This design was run with modified .lib files in place of the original ASAP7 PDK's. Gate delays, capacitances and power were changed (see the excerpt below), so these are not the results of the original ASAP7. The PDK's .lef, .gds and wire RC files are unchanged.

`src/rtl/multicycle_adder.sv`:
```
// multicycle_adder: sequential add/subtract unit. Operands are summed CHUNK bits per
// cycle through a registered carry, so no combinational carry path exceeds CHUNK bits.
//
// Ports:
//   clk, rst_n          clock (rising edge), asynchronous active-low reset
//   in_valid/in_ready   operand handshake; in_ready high only in IDLE and out of reset
//   a, b, op_sub        operands; op_sub=1 computes a - b as a + ~b + 1
//   out_valid/out_ready result handshake
//   sum                 registered WIDTH-bit result
//   c_out               carry out of the MSB (for subtract: 1 = no borrow)
//   overflow            two's-complement overflow
//   zero                sum == 0
module multicycle_adder #(
  parameter int unsigned WIDTH = 32,
  parameter int unsigned CHUNK = 8
) (
  input  logic             clk,
  input  logic             rst_n,
  input  logic             in_valid,
  output logic             in_ready,
  input  logic [WIDTH-1:0] a,
  input  logic [WIDTH-1:0] b,
  input  logic             op_sub,
  output logic             out_valid,
  input  logic             out_ready,
  output logic [WIDTH-1:0] sum,
  output logic             c_out,
  output logic             overflow,
  output logic             zero
);

  localparam int unsigned NCHUNK = (CHUNK == 0) ? 1 : WIDTH / CHUNK;
  localparam int unsigned IDXW   = (NCHUNK > 1) ? $clog2(NCHUNK) : 1;

  if (CHUNK == 0 || (WIDTH % CHUNK) != 0) begin : g_bad_chunk
    $error("multicycle_adder: WIDTH must be a non-zero multiple of CHUNK");
  end

  typedef enum logic [1:0] {StIdle, StCalc, StDone} state_e;

  state_e            state_q, state_d;
  logic [WIDTH-1:0]  opa_q, opa_d;
  logic [WIDTH-1:0]  opb_q, opb_d;
  logic [WIDTH-1:0]  acc_q, acc_d;
  logic              carry_q, carry_d;
  logic [IDXW-1:0]   idx_q, idx_d;
  logic [WIDTH-1:0]  sum_q, sum_d;
  logic              c_out_q, c_out_d;
  logic              ovf_q, ovf_d;
  logic              zero_q, zero_d;
  logic              out_valid_q, out_valid_d;

  logic [CHUNK-1:0]  a_chunk, b_chunk;
  logic [CHUNK:0]    chunk_sum;
  logic              last_chunk;
  logic              msb_carry_in;

  assign a_chunk    = opa_q[idx_q*CHUNK +: CHUNK];
  assign b_chunk    = opb_q[idx_q*CHUNK +: CHUNK];
  assign chunk_sum  = {1'b0, a_chunk} + {1'b0, b_chunk} + {{CHUNK{1'b0}}, carry_q};
  assign last_chunk = (idx_q == IDXW'(NCHUNK - 1));

  always_comb begin
    state_d      = state_q;
    opa_d        = opa_q;
    opb_d        = opb_q;
    acc_d        = acc_q;
    carry_d      = carry_q;
    idx_d        = idx_q;
    sum_d        = sum_q;
    c_out_d      = c_out_q;
    ovf_d        = ovf_q;
    zero_d       = zero_q;
    out_valid_d  = out_valid_q;
    msb_carry_in = 1'b0;

    unique case (state_q)
      StIdle: begin
        if (in_valid) begin
          opa_d   = a;
          opb_d   = op_sub ? ~b : b;
          carry_d = op_sub;
          idx_d   = '0;
          state_d = StCalc;
        end
      end
      StCalc: begin
        acc_d[idx_q*CHUNK +: CHUNK] = chunk_sum[CHUNK-1:0];
        carry_d = chunk_sum[CHUNK];
        idx_d   = idx_q + IDXW'(1);
        // Carry into the MSB recovered from the MSB sum bit: s = a ^ b ^ cin.
        msb_carry_in = opa_q[WIDTH-1] ^ opb_q[WIDTH-1] ^ acc_d[WIDTH-1];
        if (last_chunk) begin
          sum_d       = acc_d;
          c_out_d     = chunk_sum[CHUNK];
          ovf_d       = msb_carry_in ^ chunk_sum[CHUNK];
          zero_d      = (acc_d == '0);
          out_valid_d = 1'b1;
          state_d     = StDone;
        end
      end
      StDone: begin
        if (out_ready) begin
          out_valid_d = 1'b0;
          state_d     = StIdle;
        end
      end
      default: state_d = StIdle;
    endcase
  end

  always_ff @(posedge clk or negedge rst_n) begin
    if (!rst_n) begin
      state_q     <= StIdle;
      opa_q       <= '0;
      opb_q       <= '0;
      acc_q       <= '0;
      carry_q     <= 1'b0;
      idx_q       <= '0;
      sum_q       <= '0;
      c_out_q     <= 1'b0;
      ovf_q       <= 1'b0;
      zero_q      <= 1'b0;
      out_valid_q <= 1'b0;
    end else begin
      state_q     <= state_d;
      opa_q       <= opa_d;
      opb_q       <= opb_d;
      acc_q       <= acc_d;
      carry_q     <= carry_d;
      idx_q       <= idx_d;
      sum_q       <= sum_d;
      c_out_q     <= c_out_d;
      ovf_q       <= ovf_d;
      zero_q      <= zero_d;
      out_valid_q <= out_valid_d;
    end
  end

  // Gated by rst_n so in_ready is low while reset is held.
  assign in_ready  = (state_q == StIdle) && rst_n;
  assign out_valid = out_valid_q;
  assign sum       = sum_q;
  assign c_out     = c_out_q;
  assign overflow  = ovf_q;
  assign zero      = zero_q;

endmodule

```
`config.mk`:
```
export PLATFORM = asap7
export DESIGN_NAME = multicycle_adder
export DESIGN_NICKNAME = d
export VERILOG_FILES = /design/src/rtl/multicycle_adder.sv
export SDC_FILE = /design/constraint.sdc
export NUM_CORES = 1
export LEC_CHECK = 0
export BC_NLDM_LIB_FILES = /design/modified/asap7sc7p5t_AO_RVT_FF_nldm_211120.lib /design/modified/asap7sc7p5t_INVBUF_RVT_FF_nldm_220122.lib /design/modified/asap7sc7p5t_OA_RVT_FF_nldm_211120.lib /design/modified/asap7sc7p5t_SIMPLE_RVT_FF_nldm_211120.lib /design/modified/asap7sc7p5t_SEQ_RVT_FF_nldm_220123.lib
export BUFFER_PORTS_ARGS = -buffer_cell BUFx2_ASAP7_75t_R
export CAP_MARGIN = 10
export CELL_PAD_IN_SITES_DETAIL_PLACEMENT = 1
export CELL_PAD_IN_SITES_GLOBAL_PLACEMENT = 1
export CORE_AREA = 1 1 15.8 18.9
export CORNER = BC
export CTS_CLUSTER_SIZE = 20
export DETAILED_ROUTE_END_ITERATION = 10
export DIE_AREA = 0 0 16.8 19.9
export GPL_TIMING_DRIVEN = 0
export PLACE_DENSITY_LB_ADDON = 0.1
export RECOVER_POWER = 25
export SYNTH_ARGS = -nofsm -noshare
export SYNTH_HDL_FRONTEND = slang
export SYNTH_SLANG_ARGS = --single-unit
export TNS_END_PERCENT = 1
```
`constraint.sdc`:
```
# times in ps, capacitances in fF
create_clock -name clk -period 380 [get_ports clk]
set_input_delay 38 -clock clk [delete_from_list [all_inputs] [get_ports clk]]
set_output_delay 38 -clock clk [all_outputs]
set_load 1 [all_outputs]
```
`asap7_excerpts/config.mk`:
```
# Excerpt of asap7/config.mk
# A value set with ?= is a default, which the design's own settings replace.
export DONT_USE_CELLS          = *x1p*_ASAP7* *xp*_ASAP7*
export DONT_USE_CELLS          += SDF* ICG*
export IO_PLACER_H             ?= M4
export IO_PLACER_V             ?= M5
export PLACE_DENSITY ?= 0.60
export MIN_ROUTING_LAYER       ?= M2
export MIN_CLK_ROUTING_LAYER   ?= M4
export MAX_ROUTING_LAYER       ?= M7
```
`asap7_excerpts/tech.lef`:
```
# Excerpt of asap7/lef/asap7_tech_1x_201209.lef
LAYER M2
  TYPE ROUTING ;
  DIRECTION HORIZONTAL ;
  WIDTH 0.018 ;
  PITCH 0.045 0.036 ;
END M2
LAYER M3
  TYPE ROUTING ;
  DIRECTION VERTICAL ;
  PITCH 0.036 ;
  WIDTH 0.018 ;
END M3
LAYER M4
  TYPE ROUTING ;
  DIRECTION HORIZONTAL ;
  PITCH 0.048 ;
  WIDTH 0.024 ;
END M4
LAYER M5
  TYPE ROUTING ;
  DIRECTION VERTICAL ;
  PITCH 0.048 ;
  WIDTH 0.024 ;
END M5
LAYER M6
  TYPE ROUTING ;
  DIRECTION HORIZONTAL ;
  PITCH 0.064 ;
  WIDTH 0.032 ;
END M6
LAYER M7
  TYPE ROUTING ;
  DIRECTION VERTICAL ;
  PITCH 0.064 ;
  WIDTH 0.032 ;
  TYPE ROUTING ;
  DIRECTION VERTICAL ;
END M7
# Excerpt of asap7/lef/asap7sc7p5t_28_R_1x_220121a.lef
SITE asap7sc7p5t
  CLASS CORE ;
  SIZE 0.054 BY 0.270 ;
END asap7sc7p5t
```
`asap7_excerpts/setRC.tcl`:
```
# Excerpt of asap7/setRC.tcl
# Resistance in kohm and capacitance in fF, per um of wire. Final timing uses extracted values instead.
set_layer_rc -layer M2 -resistance 4.62311E-02 -capacitance 1.84542E-01
set_layer_rc -layer M3 -resistance 3.63251E-02 -capacitance 1.53955E-01
set_layer_rc -layer M4 -resistance 2.03083E-02 -capacitance 1.89434E-01
set_layer_rc -layer M5 -resistance 1.93005E-02 -capacitance 1.71593E-01
set_layer_rc -layer M6 -resistance 1.18619E-02 -capacitance 1.76146E-01
set_layer_rc -layer M7 -resistance 1.25311E-02 -capacitance 1.47030E-01
set_wire_rc -signal -resistance 3.23151E-02 -capacitance 1.73323E-01
set_wire_rc -clock -resistance 5.13971E-02 -capacitance 1.44549E-01
```
`asap7_excerpts/modified/cells.lib`:
```
/* modified .lib (not the original values) */
/* An excerpt, not the whole library; the values are the modified ones that the flow read. Cells:
   for some kinds of gate, the type with the most instances after synthesis (run 1). It also covers
   part of the worst setup path after layout (run 1). Delay tables are given for some arcs of that
   path, cut to the rows and columns near its slews and loads. Where several tables fit an arc's
   edges, the slowest sets its delay; tables that set no delay on this path are left out. The other
   tables are samples, cut to their first index points. Units and nominal conditions, the same in
   each file, are given once. Other cells, attributes and tables are omitted. */
/* /design/modified/asap7sc7p5t_AO_RVT_FF_nldm_211120.lib (modified) */
library (asap7sc7p5t_AO_RVT_FF_nldm_211120) {
  delay_model : table_lookup;
  capacitive_load_unit (1,ff);
  leakage_power_unit : "1pW";
  time_unit : "1ps";
  voltage_unit : "1V";
  nom_voltage : 0.77;
  lu_table_template (delay_template_7x7_x1) {
    variable_1 : input_net_transition;
    variable_2 : total_output_net_capacitance;
  }
  cell (AO21x1_ASAP7_75t_R) {
    area : 0.08748;
    leakage_power () {
      value : 46.7486;
    }
    pin (Y) {
      direction : output;
      function : "(A1 * A2) + (B)";
      max_capacitance : 46.08;
      timing () {
        related_pin : "A2";
        timing_sense : positive_unate;
        timing_type : combinational;
        cell_rise (delay_template_7x7_x1) {
          index_1 ("5, 10");
          index_2 ("0.72, 1.44");
          values ( \
            "9.54068, 11.2889", \
            "10.6052, 12.351" \
          );
        }
      }
    }
    pin (A1) {
      direction : input;
      capacitance : 0.632408;
    }
    pin (A2) {
      direction : input;
      capacitance : 0.646856;
    }
    pin (B) {
      direction : input;
      capacitance : 0.647152;
    }
  }
}
/* /design/modified/asap7sc7p5t_INVBUF_RVT_FF_nldm_220122.lib (modified) */
library (asap7sc7p5t_INVBUF_RVT_FF_nldm_211120) {
  lu_table_template (delay_template_7x7_x1) {
    variable_1 : input_net_transition;
    variable_2 : total_output_net_capacitance;
  }
  cell (BUFx2_ASAP7_75t_R) {
    area : 0.0729;
    leakage_power () {
      value : 44.3591;
    }
    pin (Y) {
      direction : output;
      function : "A";
      max_capacitance : 92.16;
      timing () {
        related_pin : "A";
        timing_sense : positive_unate;
        timing_type : combinational;
        cell_fall (delay_template_7x7_x1) {
          index_1 ("40, 80, 160");
          index_2 ("5.76, 11.52");
          values ( \
            "20.7188, 25.6805", \
            "25.6267, 30.7257", \
            "32.5888, 37.7887" \
          );
        }
      }
    }
    pin (A) {
      direction : input;
      capacitance : 0.461634;
    }
  }
  cell (INVx1_ASAP7_75t_R) {
    area : 0.04374;
    leakage_power () {
      value : 16.6343;
    }
    pin (Y) {
      direction : output;
      function : "!A";
      max_capacitance : 46.08;
    }
    pin (A) {
      direction : input;
      capacitance : 0.676879;
    }
  }
  cell (INVx2_ASAP7_75t_R) {
    area : 0.05832;
    pin (Y) {
      direction : output;
      function : "!A";
      max_capacitance : 92.16;
      timing () {
        related_pin : "A";
        timing_sense : negative_unate;
        timing_type : combinational;
        cell_fall (delay_template_7x7_x1) {
          index_1 ("20, 40");
          index_2 ("5.76, 11.52, 23.04");
          values ( \
            "11.1793, 16.5981, 27.1465", \
            "14.5174, 21.3178, 32.274" \
          );
        }
      }
    }
    pin (A) {
      direction : input;
      capacitance : 1.30725;
    }
  }
}
/* /design/modified/asap7sc7p5t_OA_RVT_FF_nldm_211120.lib (modified) */
library (asap7sc7p5t_OA_RVT_FF_nldm_211120) {
  lu_table_template (delay_template_7x7_x1) {
    variable_1 : input_net_transition;
    variable_2 : total_output_net_capacitance;
  }
  power_lut_template (power_template_7x7_x1) {
    variable_1 : input_transition_time;
    variable_2 : total_output_net_capacitance;
  }
  cell (OA211x2_ASAP7_75t_R) {
    area : 0.11664;
    pin (Y) {
      direction : output;
      function : "(A1 * B * C) + (A2 * B * C)";
      max_capacitance : 92.16;
      timing () {
        related_pin : "B";
        timing_sense : positive_unate;
        timing_type : combinational;
        when : "(A1 * !A2 * C)";
        cell_rise (delay_template_7x7_x1) {
          index_1 ("5, 10");
          index_2 ("1.44, 2.88");
          values ( \
            "10.3924, 11.8867", \
            "10.9224, 12.4163" \
          );
        }
      }
    }
    pin (A1) {
      direction : input;
      capacitance : 0.405875;
    }
    pin (A2) {
      direction : input;
      capacitance : 0.427814;
    }
    pin (B) {
      direction : input;
      capacitance : 0.327763;
    }
    pin (C) {
      direction : input;
      capacitance : 0.335446;
    }
  }
  cell (OA21x2_ASAP7_75t_R) {
    area : 0.10206;
    leakage_power () {
      value : 91.1626;
    }
    pin (Y) {
      direction : output;
      function : "(A1 * B) + (A2 * B)";
      max_capacitance : 92.16;
      internal_power () {
        related_pin : "B";
        when : "(!A1 * A2)";
        rise_power (power_template_7x7_x1) {
          index_1 ("5, 10");
          index_2 ("1.44, 2.88, 5.76");
          values ( \
            "0.247632, 0.259092, 0.271862", \
            "0.240903, 0.251602, 0.265051" \
          );
        }
      }
    }
    pin (A1) {
      direction : input;
      capacitance : 0.463768;
    }
    pin (A2) {
      direction : input;
      capacitance : 0.486368;
    }
    pin (B) {
      direction : input;
      capacitance : 0.477241;
    }
  }
}
/* /design/modified/asap7sc7p5t_SIMPLE_RVT_FF_nldm_211120.lib (modified) */
library (asap7sc7p5t_SIMPLE_RVT_FF_nldm_250407) {
  lu_table_template (delay_template_7x7) {
    variable_1 : input_net_transition;
    variable_2 : total_output_net_capacitance;
  }
  power_lut_template (power_template_7x7) {
    variable_1 : input_transition_time;
    variable_2 : total_output_net_capacitance;
  }
  cell (AND2x2_ASAP7_75t_R) {
    area : 0.08748;
    cell_leakage_power : 65.8004;
    leakage_power () {
      value : 65.8004;
    }
    pin (Y) {
      direction : output;
      function : "(A * B)";
      max_capacitance : 92.16;
      timing () {
        related_pin : "A";
        timing_sense : positive_unate;
        timing_type : combinational;
        cell_fall (delay_template_7x7) {
          index_1 ("5, 10");
          index_2 ("1.44, 2.88");
          values ( \
            "9.76067, 11.2498", \
            "10.8833, 12.3724" \
          );
        }
      }
    }
    pin (A) {
      direction : input;
      capacitance : 0.441111;
    }
    pin (B) {
      direction : input;
      capacitance : 0.450069;
    }
  }
  cell (MAJx2_ASAP7_75t_R) {
    area : 0.13122;
    cell_leakage_power : 109.878;
    leakage_power () {
      value : 109.878;
    }
    pin (Y) {
      direction : output;
      function : "(A * B) + (A * C) + (B * C)";
      max_capacitance : 92.16;
      timing () {
        related_pin : "C";
        timing_sense : positive_unate;
        timing_type : combinational;
        when : "(!A * B)";
        cell_fall (delay_template_7x7) {
          index_1 ("5, 10");
          index_2 ("1.44, 2.88");
          values ( \
            "15.583, 17.619", \
            "16.6662, 18.7004" \
          );
        }
      }
    }
    pin (A) {
      direction : input;
      capacitance : 0.580878;
    }
    pin (B) {
      direction : input;
      capacitance : 1.10062;
    }
    pin (C) {
      direction : input;
      capacitance : 0.947813;
    }
  }
  cell (NAND2x1_ASAP7_75t_R) {
    area : 0.08748;
    cell_leakage_power : 34.3207;
    leakage_power () {
      value : 34.3207;
    }
    pin (Y) {
      direction : output;
      function : "(!A) + (!B)";
      max_capacitance : 46.08;
      timing () {
        related_pin : "A";
        timing_sense : negative_unate;
        timing_type : combinational;
        cell_rise (delay_template_7x7) {
          index_1 ("5, 10");
          index_2 ("0.72, 1.44, 2.88");
          values ( \
            "6.97945, 8.78148, 12.2844", \
            "8.45458, 10.2674, 13.7941" \
          );
        }
      }
      internal_power () {
        related_pin : "B";
        rise_power (power_template_7x7) {
          index_1 ("5, 10");
          index_2 ("0.72, 1.44");
          values ( \
            "0.225323, 0.246351", \
            "0.205508, 0.223752" \
          );
        }
      }
    }
    pin (A) {
      direction : input;
      capacitance : 0.863184;
    }
    pin (B) {
      direction : input;
      capacitance : 0.86444;
    }
  }
  cell (NOR2x1_ASAP7_75t_R) {
    area : 0.08748;
    cell_leakage_power : 18.3492;
    leakage_power () {
      value : 18.3492;
    }
    pin (Y) {
      direction : output;
      function : "(!A * !B)";
      max_capacitance : 46.08;
      timing () {
        related_pin : "A";
        timing_sense : negative_unate;
        timing_type : combinational;
        cell_rise (delay_template_7x7) {
          index_1 ("5, 10");
          index_2 ("0.72, 1.44, 2.88");
          values ( \
            "4.66781, 5.96741, 8.50925", \
            "5.50625, 6.84733, 9.40188" \
          );
        }
      }
    }
    pin (A) {
      direction : input;
      capacitance : 0.729925;
    }
    pin (B) {
      direction : input;
      capacitance : 0.739807;
    }
  }
  cell (OR3x1_ASAP7_75t_R) {
    area : 0.08748;
    cell_leakage_power : 62.6138;
    leakage_power () {
      value : 62.6138;
    }
    pin (Y) {
      direction : output;
      function : "(A) + (B) + (C)";
      max_capacitance : 46.08;
      timing () {
        related_pin : "A";
        timing_sense : positive_unate;
        timing_type : combinational;
        cell_fall (delay_template_7x7) {
          index_1 ("10, 20, 40");
          index_2 ("0.72, 1.44, 2.88");
          values ( \
            "12.8845, 14.5962, 17.4502", \
            "14.7929, 16.5032, 19.3573", \
            "17.7772, 19.5456, 22.4731" \
          );
        }
      }
    }
    pin (A) {
      direction : input;
      capacitance : 0.457587;
    }
    pin (B) {
      direction : input;
      capacitance : 0.429231;
    }
    pin (C) {
      direction : input;
      capacitance : 0.452388;
    }
  }
  cell (TIEHIx1_ASAP7_75t_R) {
    area : 0.04374;
    cell_leakage_power : 0.735119;
    leakage_power () {
      value : 0.735119;
    }
    pin (H) {
      direction : output;
      function : "1";
    }
  }
  cell (XNOR2x2_ASAP7_75t_R) {
    area : 0.16038;
    cell_leakage_power : 118.861;
    leakage_power () {
      value : 118.861;
    }
    pin (Y) {
      direction : output;
      function : "(A * B) + (!A * !B)";
      max_capacitance : 92.16;
      timing () {
        related_pin : "A";
        timing_sense : non_unate;
        timing_type : combinational;
        cell_rise (delay_template_7x7) {
          index_1 ("5, 10, 20");
          index_2 ("1.44, 2.88, 5.76");
          values ( \
            "13.6853, 15.1818, 17.8685", \
            "14.4479, 15.9479, 18.6319", \
            "15.7825, 17.2806, 19.9716" \
          );
        }
      }
    }
    pin (A) {
      direction : input;
      capacitance : 1.0606;
    }
    pin (B) {
      direction : input;
      capacitance : 0.994053;
    }
  }
}
/* /design/modified/asap7sc7p5t_SEQ_RVT_FF_nldm_220123.lib (modified) */
library (asap7sc7p5t_SEQ_RVT_FF_nldm_220123) {
  lu_table_template (delay_template_7x7) {
    variable_1 : input_net_transition;
    variable_2 : total_output_net_capacitance;
  }
  power_lut_template (passive_power_template_7x1) {
    variable_1 : input_transition_time;
  }
  cell (DFFASRHQNx1_ASAP7_75t_R) {
    area : 0.37908;
    leakage_power () {
      value : 112.496;
    }
    pin (QN) {
      direction : output;
      function : "IQN";
      max_capacitance : 46.08;
      timing () {
        related_pin : "CLK";
        timing_sense : non_unate;
        timing_type : rising_edge;
        cell_rise (delay_template_7x7) {
          index_1 ("5, 10, 20");
          index_2 ("2.88, 5.76");
          values ( \
            "29.1724, 35.2695", \
            "30.135, 36.2309", \
            "31.8409, 37.9387" \
          );
        }
      }
    }
    pin (CLK) {
      direction : input;
      capacitance : 0.337112;
      internal_power () {
        when : "(!D * !RESETN * !SETN * !QN)";
        rise_power (passive_power_template_7x1) {
          index_1 ("5, 10");
          values ( \
            "0.37464, 0.369219" \
          );
        }
      }
    }
    pin (D) {
      direction : input;
      capacitance : 0.417697;
    }
    pin (RESETN) {
      direction : input;
      capacitance : 0.537949;
    }
    pin (SETN) {
      direction : input;
      capacitance : 0.780188;
    }
    ff (IQN,IQNN) {
      clear : "!SETN";
      clocked_on : "CLK";
      next_state : "!D";
      preset : "!RESETN";
    }
  }
}
```
(results with the modified .lib)
# ---- Cells and area after synthesis (run 1), for the excerpt's cell types
# cell count total_area_um2
set synth_cell_usage {}
lappend synth_cell_usage {DFFASRHQNx1 133 50.418}
lappend synth_cell_usage {NAND2x1 89 7.786}
lappend synth_cell_usage {INVx1 77 3.368}
lappend synth_cell_usage {OA21x2 73 7.450}
lappend synth_cell_usage {AO21x1 64 5.599}
lappend synth_cell_usage {BUFx2 49 3.572}
lappend synth_cell_usage {AND2x2 42 3.674}
lappend synth_cell_usage {NOR2x1 34 2.974}
lappend synth_cell_usage {OA211x2 23 2.683}
lappend synth_cell_usage {XNOR2x2 22 3.528}
lappend synth_cell_usage {OR3x1 8 0.700}
lappend synth_cell_usage {MAJx2 5 0.656}
lappend synth_cell_usage {INVx2 1 0.058}
lappend synth_cell_usage {TIEHIx1 1 0.044}
lappend synth_cell_usage {{other types (24)} 138 18.240}
lappend synth_cell_usage {total 759 110.750}

# ---- Worst setup path after layout (run 1), arc by arc
# With extracted wires. A load is pins plus wire; the timer also models wire resistance, so a delay can differ from the table's value at that load.
dict set report layout_launch {
  path_kind {reg-to-reg}
  launch_clk_at_ps 38.7
}
# cell pins edges wire_delay_in_ps input_transition_ps output_load_fF cell_delay_ps
set layout_arcs {}
lappend layout_arcs {DFFASRHQNx1 {CLK to QN} {rise to rise} 0.0 6.6 3.62 30.7}
lappend layout_arcs {INVx2 {A to Y} {rise to fall} 0.9 21.0 18.47 21.8}
lappend layout_arcs {BUFx2 {A to Y} {fall to fall} 4.5 43.2 6.85 21.8}
lappend layout_arcs {OA211x2 {C to Y} {fall to fall} 0.4 15.6 0.79 15.2}
lappend layout_arcs {AO21x1 {B to Y} {fall to fall} 0.1 4.9 2.21 14.6}
lappend layout_arcs {FAx1 {B to CON} {fall to rise} 0.2 11.4 1.46 16.5}
lappend layout_arcs {INVx1 {A to Y} {rise to fall} 0.2 25.4 1.70 9.2}
lappend layout_arcs {OR3x1 {A to Y} {fall to fall} 0.1 11.6 0.56 12.8}
lappend layout_arcs {AND4x1 {D to Y} {fall to fall} 0.0 5.1 1.89 9.9}
lappend layout_arcs {AO211x2 {C to Y} {fall to fall} 0.2 8.1 2.59 14.4}
lappend layout_arcs {AND2x2 {A to Y} {fall to fall} 0.1 8.4 2.25 11.3}
lappend layout_arcs {MAJx2 {C to Y} {fall to fall} 0.1 6.2 1.21 15.5}
lappend layout_arcs {MAJx2 {C to Y} {fall to fall} 0.1 6.5 1.53 16.0}
lappend layout_arcs {FAx1 {CI to SN} {fall to rise} 0.1 7.2 0.59 19.4}
lappend layout_arcs {BUFx3 {A to Y} {rise to rise} 0.0 18.2 7.07 14.4}
lappend layout_arcs {AND2x2 {B to Y} {rise to rise} 1.3 13.7 0.74 10.4}
lappend layout_arcs {AO21x1 {B to Y} {rise to rise} 0.1 4.4 0.76 7.9}
lappend layout_arcs {AO21x1 {A2 to Y} {rise to rise} 0.1 6.4 0.80 10.0}
lappend layout_arcs {AO32x1 {B1 to Y} {rise to rise} 0.1 6.5 0.54 12.8}
lappend layout_arcs {AND4x1 {C to Y} {rise to rise} 0.0 7.8 0.72 14.3}
lappend layout_arcs {OA21x2 {B to Y} {rise to rise} 0.1 6.7 0.38 7.6}
lappend layout_arcs {OA211x2 {B to Y} {rise to rise} 0.0 2.9 0.82 9.5}
lappend layout_arcs {AND4x1 {D to Y} {rise to rise} 0.1 4.3 1.40 15.9}
lappend layout_arcs {AO31x2 {A2 to Y} {rise to rise} 0.1 9.6 0.53 11.6}
dict set report layout_capture {
  t_arrival_ps 391.4
  required_ps 409.6
  slack_ps 18.1
}

(results with the modified .lib)
==> flow_summary.yaml, run 1 <==
die:
  initial_core_util: 0.422
  die_x_um: 16.8
  die_area_um2: 334
  fp.dieH_um: 19.9
  floorplan.rows: 66
  ios: 106
  core_region_area_um2: 263
sta:
  timing.final.hold_violations: 0
  fin_skew_ps: 2.74
  max_slew.worst_pin.slew_ps: 138
  fin_crit_sh: 0.952
  shortest_clock_period_the_worst_path_allows_after_layout_ps: 362
  maximum_clock_frequency_mhz: 2760
  setup_slack_ps: 18.1
  finalSetupViolCount: 0
  total_count_of_max_transition_violations_in_the_final_report: 0
  grt_setup_unrepaired: "no"
  max_slew_margin: 0.570
clock_network:
  total_cts_buffers: 17
  clockRootBuffer: "BUFx4_ASAP7_75t_R"
  cts_sinks: 133
  postCtsHoldBufs: 0
  cts_max_path_buffers: 2
  clk_latency_ps: 40
  cts_htree_levels: 4
  path_clk_slew_ps: 7
  tritoncts: "done"
synth:
  yosysUniqueCellTypes: 38
  synth-warning-count: 1
  synthesis.area_um2: 111
  synth-seq-area-share: 0.455
  synth_cells: 759
  synth-seq-cells: 133
  synth_area_per_cell_um2: 0.146
detailed_routing:
  antenna_violating_nets_post_route: 0
  wl_per_cell_um: 2.17
  route.final.wire_length_um: 2510
  vias: 7557
  first_iter_violations: 138
  viasPerCell: 6.53
  drc: 0
  dr.pass1.iters: 4
run_status:
  outcome: "complete, no violations"
global_route:
  groute.usage.overall: 0.0935
  grt_start_max_net_pins: 74
  first_global_vias: 7374
  global_route.overflow_total: 0
  grt_pass1_wl_um: 3870
critical_path:
  crit_required_ps: 410
  timing.critical_path.from_type: "register"
  worst-r2r-cell-count: 23
  max_stage_delay_ps: 31
  cp-end-kind: "register"
  crit_slowest_cell: "DFFASRHQNx1_ASAP7_75t_R"
  cp.arrival_ps: 391
  crit_type: "register to register"
  worst-path-max-fanout: 23
  critical_path.cell_chain: "INVx2, BUFx2, OA211x2, AO21x1, FAx1, INVx1, OR3x1, AND4x1, AO211x2, AND2x2, MAJx2, MAJx2, FAx1, BUFx3, AND2x2, AO21x1, AO21x1, AO32x1, AND4x1, OA21x2, OA211x2, AND4x1, AO31x2"
place:
  setup_ws_pre_cts_ps: -40.6
  placed_cells: 1128
  portBuffers: 104
  place_hpwl_um: 1960
  gpl.final_weighted_congestion: 0.561
final_layout:
  antennaDiodeCount: 0
  nets: 1085
  commonest_cells_after_routing_fill_and_taps_aside: "BUFx2_ASAP7_75t_R, DFFASRHQNx1_ASAP7_75t_R, TIEHIx1_ASAP7_75t_R"
  nFillCells: 1806
  finalNonFillerCells: 1157
  multi_input_comb_area_um2: 52.7
  most_common_library_cell_in_the_layout_ignoring_fill_and_taps: "BUFx2_ASAP7_75t_R"
  seq_area_um2: 50.4
  area_delta_synth_final_pct: 19.9
  drive_gt1_frac: 0.383
worst_hold_path:
  worstHoldPathType: "input pin to register"
  holdPathStages: 2
job:
  cap_viol_max_count: 0
==> cells by family (layout without fill, tap and decap cells) <==
| group | Yosys count | after routing | synth area share |
|---|---|---|---|
| DFF | 133 | 133 | 0.455 |
| AOI/OAI and AO/OA | 223 | 223 | 0.225 |
| adders and majority gates | 8 | 8 | 0.0115 |
| xor gates and xnor gates | 46 | 46 | 0.0669 |
| and+or+nand+nor | 217 | 217 | 0.173 |
| other | 1 | 133 | 0.000395 |
| buffers and inverters | 131 | 265 | 0.0683 |
==> cell type report <==
| cell class | instances | share of cell area |
|---|---|---|
| Buffer | 46 | 0.0283 |
| Sequential cell | 133 | 0.380 |
| Tie cell | 133 | 0.0438 |
| Tap cell | 132 | 0.0290 |
| Timing Repair Buffer | 109 | 0.0603 |
| Multi-Input combinational cell | 494 | 0.397 |
| Clock inverter | 6 | 0.00274 |
| Clock buffer | 25 | 0.0330 |
| Inverter | 79 | 0.0263 |
==> through the flow <==
step                 util  area [um^2]  hold slack, ps  setup TNS, ps
floorplan               -          117            20.4              0
global placement    0.487          128            21.6          -39.5
detailed placement  0.488          128            21.8          -40.6
CTS                 0.507          133            3.94              0
global route        0.506          133            3.61              0
finish              0.506          133            6.35              0
==> worst paths after layout <==
check,startpoint,slack [ps],endpoint
setup / recovery,idx_q[0],18,zero
hold / removal,a[26],6,opa_q[26]
setup reg to reg,idx_q[0],18,zero
hold reg to reg,sum[28],22,sum[28]
max in group asynchronous,rst_n,272,opa_q[4]
min in group asynchronous,rst_n,17,sum[4]
==> cells in the mapped netlist (all sizes together) <==
cell,count,share of area
OR2,6,0.0047
OR4,3,0.0028
AO22,3,0.0036
AO31,2,0.0042
OR3,8,0.0063
AND4,7,0.0065
AND5,1,0.0011
OA222,1,0.0016
OA21,73,0.067
XNOR2,24,0.035
OAI21,7,0.0074
OA33,1,0.0013
NOR2,34,0.027
NAND2,89,0.070
DFFASRHQN,133,0.46
OA211,23,0.024
BUF,52,0.037
AND2,42,0.033
AOI22,1,0.0013
AND3,27,0.021
FA,3,0.0055
TIEHI,1,0.00039
INV,79,0.032
AOI211,4,0.0063
AO221,1,0.0013
AOI21,28,0.029
XOR2,22,0.032
OA31,1,0.0020
AO211,9,0.019
MAJ,5,0.0059
AO21,64,0.051
AO32,5,0.0053
==> what timing repair did <==
action / CTS / global route
gates resized for setup: 4 / 1
setup buffers: 3 / 1
cloned: 0 / 0
pin swaps: 1 / 1
setup endpoints to repair: 1 / 1
==> layer usage <==
metal | GRT usage | wire length (um) | vias to the layer above
M1 | - | - | 2867
M6 | 0 | 0 | 0
M7 | 0 | 0 | -
M3 | 0.216 | 1400 | 289
M4 | 0.0235 | 130 | 78
M2 | 0.187 | 904 | 4323
M5 | 0.0230 | 68 | 0
==> state kept, by name, summed over array words and instances, names as in the netlist <==
register and cells:
zero 1, c_out 1, carry_q 1, overflow 1, sum 32, state_q 2, acc_q 28, opb_q 32
opa_q 32, idx_q 2, out_valid 1
==> critical path: cells and delay by family, from the launching register on <==
family | cells | cell delay [ps]
AOI/OAI and AO/OA | 9 | 104
adders and majority gates | 4 | 67
buffers and inverters | 4 | 67
DFF | 1 | 31
and+or+nand+nor | 6 | 75
Power of run 1 is left out: the tool's default activity adds up to more than one toggle a clock period on the data nets, which glitch-free logic cannot reach.
==> inputs of run 2 (changes only) <==
- CORE_AREA: 1 1 15.8 18.9 -> 1 1 12.5 24
- DIE_AREA: 0 0 16.8 19.9 -> 0 0 13.5 25
- REMOVE_ABC_BUFFERS: unset -> 1
(results with the modified .lib)
==> run 2 against run 1 <==
Compared with the run above:
- clock skew up 2.1 ps
- wire length decreased by 9.1%
- clock-buffer cell count decreased by 2
- register-to-register slack improved by 4 ps
- maximum frequency up 1.1%
- first-iteration DRC count decreased by 25%
- final cell count hardly changed
- critical path type unchanged
- critical endpoint unchanged
- largest cell class unchanged
==> flow_summary.yaml, run 2 (synthesized netlist as in run 1, its figures left out) <==
clock_network:
  total_cts_buffers: 17
  postCtsHoldBufs: 0
  clk_latency_ps: 39
  clockRootBuffer: "BUFx8_ASAP7_75t_R"
  cts_sinks: 133
  tritoncts: "done"
  path_clk_slew_ps: 6
  cts_htree_levels: 4
  cts_max_path_buffers: 2
detailed_routing:
  drc: 0
  vias: 7126
  first_iter_violations: 103
  dr.pass1.iters: 4
  detail_route.wirelength.m2_um: 780
  wl_per_cell_um: 1.97
  route.final.wire_length_um: 2280
  m4_length_um: 154
  antenna_violating_nets_post_route: 0
  viasPerCell: 6.16
  m3RoutedLength_um: 1290
place:
  place_hpwl_um: 1630
  gpl.final_weighted_congestion: 0.540
  placed_cells: 1117
  portBuffers: 105
  placedInstanceArea_um2: 127
sta:
  shortest_clock_period_the_worst_path_allows_after_layout_ps: 358
  fin_skew_ps: 4.85
  timing.final.hold_violations: 0
  max_slew.worst_pin.slew_ps: 143
  total_count_of_max_transition_violations_in_the_final_report: 0
  max_slew_margin: 0.553
  fin_hold_ws_ps: 8.31
  finalSetupViolCount: 0
  fin_crit_sh: 0.942
  maximum_clock_frequency_mhz: 2790
  grt_setup_unrepaired: "no"
final_layout:
  core_utilization_of_the_finished_layout: 0.515
  area_delta_synth_final_pct: 20.7
  finalNonFillerCells: 1156
  commonest_cells_after_routing_fill_and_taps_aside: "DFFASRHQNx1_ASAP7_75t_R, TIEHIx1_ASAP7_75t_R, BUFx2_ASAP7_75t_R"
  finish.instance_area_um2: 134
  drive_gt1_frac: 0.359
  antennaDiodeCount: 0
  nets: 1048
critical_path:
  worst-r2r-cell-count: 22
  crit_required_ps: 408
  critPathCapture: "zero"
  max_stage_delay_ps: 31
  worst-path-max-fanout: 32
  timing.critical_path.from_type: "register"
  rrSetupSlack_ps: 22
  cp-end-kind: "register"
  crit_slowest_cell: "DFFASRHQNx1_ASAP7_75t_R"
  critical_path.startpoint: "idx_q[0]"
  path_delay_family: "compound AO/OA/AOI/OAI gates"
  rr_endpoint: "zero"
  cp.arrival_ps: 386
  critical_path.cell_chain: "INVx3, OA211x2, AO21x1, FAx1, INVx1, OR3x1, AND4x1, AO211x2, AND2x2, MAJx2, MAJx2, FAx1, BUFx3, AND2x2, AO21x1, AO21x1, AO32x1, AND4x1, OA21x2, OA211x2, AND4x1, AO31x2"
  r2r_start: "idx_q[0]"
  critical_path.n_buffers_inverters: 3
  crit_type: "register to register"
  number_of_cells_on_the_critical_path: 22
worst_hold_path:
  timing.hold.worst.start: "a[18]"
  worstHoldPathType: "input pin to register"
job:
  cap_viol_max_count: 0
global_route:
  first_global_vias: 7340
  groute.usage.overall: 0.0873
  grt_start_max_net_pins: 69
  grt_pass1_wl_um: 3670
  global_route.overflow_total: 0
die:
  initial_core_util: 0.427
  floorplan.rows: 84
  ios: 106
  die_area_um2: 338
  die_x_um: 13.5
  fp.dieH_um: 25
  core_region_area_um2: 260
run_status:
  outcome: "complete, no violations"
[run 2: cell types whose count changed in the layout (fill, tap and decap cells not counted)]
cell	delta
BUFx4_ASAP7_75t_R	-1
INVx3_ASAP7_75t_R	+1
BUFx12f_ASAP7_75t_R	-1
BUFx16f_ASAP7_75t_R	+20
BUFx6f_ASAP7_75t_R	-1
BUFx2_ASAP7_75t_R	-41
BUFx10_ASAP7_75t_R	-17
BUFx3_ASAP7_75t_R	+1
INVx1_ASAP7_75t_R	+1
BUFx8_ASAP7_75t_R	+1
[run 2: per-stage QoR]
step	worst slack [ps]	setup TNS (ps)
2_1_floorplan	-36.9	-36.9
3_3_place_gp	-107	-278
3_5_place_dp	-97.3	-208
4_1_cts	18.0	0
5_1_grt	11.7	0
6_report	22.1	0
[run 2: worst reg2reg max path, stage by stage, from the launching register on]
cell	delay [ps]
DFFASRHQNx1_ASAP7_75t_R	31
INVx3_ASAP7_75t_R	16
OA211x2_ASAP7_75t_R	38
AO21x1_ASAP7_75t_R	15
FAx1_ASAP7_75t_R	14
INVx1_ASAP7_75t_R	11
OR3x1_ASAP7_75t_R	14
AND4x1_ASAP7_75t_R	11
AO211x2_ASAP7_75t_R	16
AND2x2_ASAP7_75t_R	11
MAJx2_ASAP7_75t_R	17
MAJx2_ASAP7_75t_R	18
FAx1_ASAP7_75t_R	22
BUFx3_ASAP7_75t_R	12
AND2x2_ASAP7_75t_R	9
AO21x1_ASAP7_75t_R	8
AO21x1_ASAP7_75t_R	10
AO32x1_ASAP7_75t_R	13
AND4x1_ASAP7_75t_R	16
OA21x2_ASAP7_75t_R	9
OA211x2_ASAP7_75t_R	10
AND4x1_ASAP7_75t_R	17
AO31x2_ASAP7_75t_R	12
[run 2: final cells by class]
type | count | area, um^2
Sequential cell | 133 | 50.4
Tie cell | 133 | 5.82
Timing Repair Buffer | 118 | 9.83
Tap cell | 168 | 4.90
Inverter | 79 | 3.51
Clock buffer | 23 | 6.04
Clock inverter | 8 | 0.467
Multi-Input combinational cell | 494 | 52.7
Fill cell | 1794 | 126
[run 2: routing by layer]
metal | vias to the layer above | track usage | share of wire
M7 | - | 0 | 0
M6 | 0 | 0 | 0
M1 | 2795 | - | -
M4 | 51 | 0.0280 | 0.068
M2 | 4026 | 0.165 | 0.34
M5 | 0 | 0.0257 | 0.025
M3 | 254 | 0.202 | 0.56
[run 2: worst min-delay path by stage]
| stage | to | slack, ps | cells after the start |
|---|---|---|---|
| 2_1_floorplan | acc_q[30] | 20 | 1 |
| 3_3_place_gp | sum[30] | 22 | 1 |
| 3_5_place_dp | acc_q[30] | 22 | 1 |
| 4_1_cts | opa_q[18] | 7 | 2 |
| 5_1_grt | opa_q[26] | 7 | 2 |
| 6_report | opa_q[18] | 8 | 2 |
[run 2: what timing repair did]
item | CTS | global route
endpoints found under the setup margin | 7 | 1
pin swaps | 1 | 0
setup buffers | 5 | 3
resized for setup | 1 | 0
gates cloned | 0 | 0
Power of run 2 is left out for the same reason.
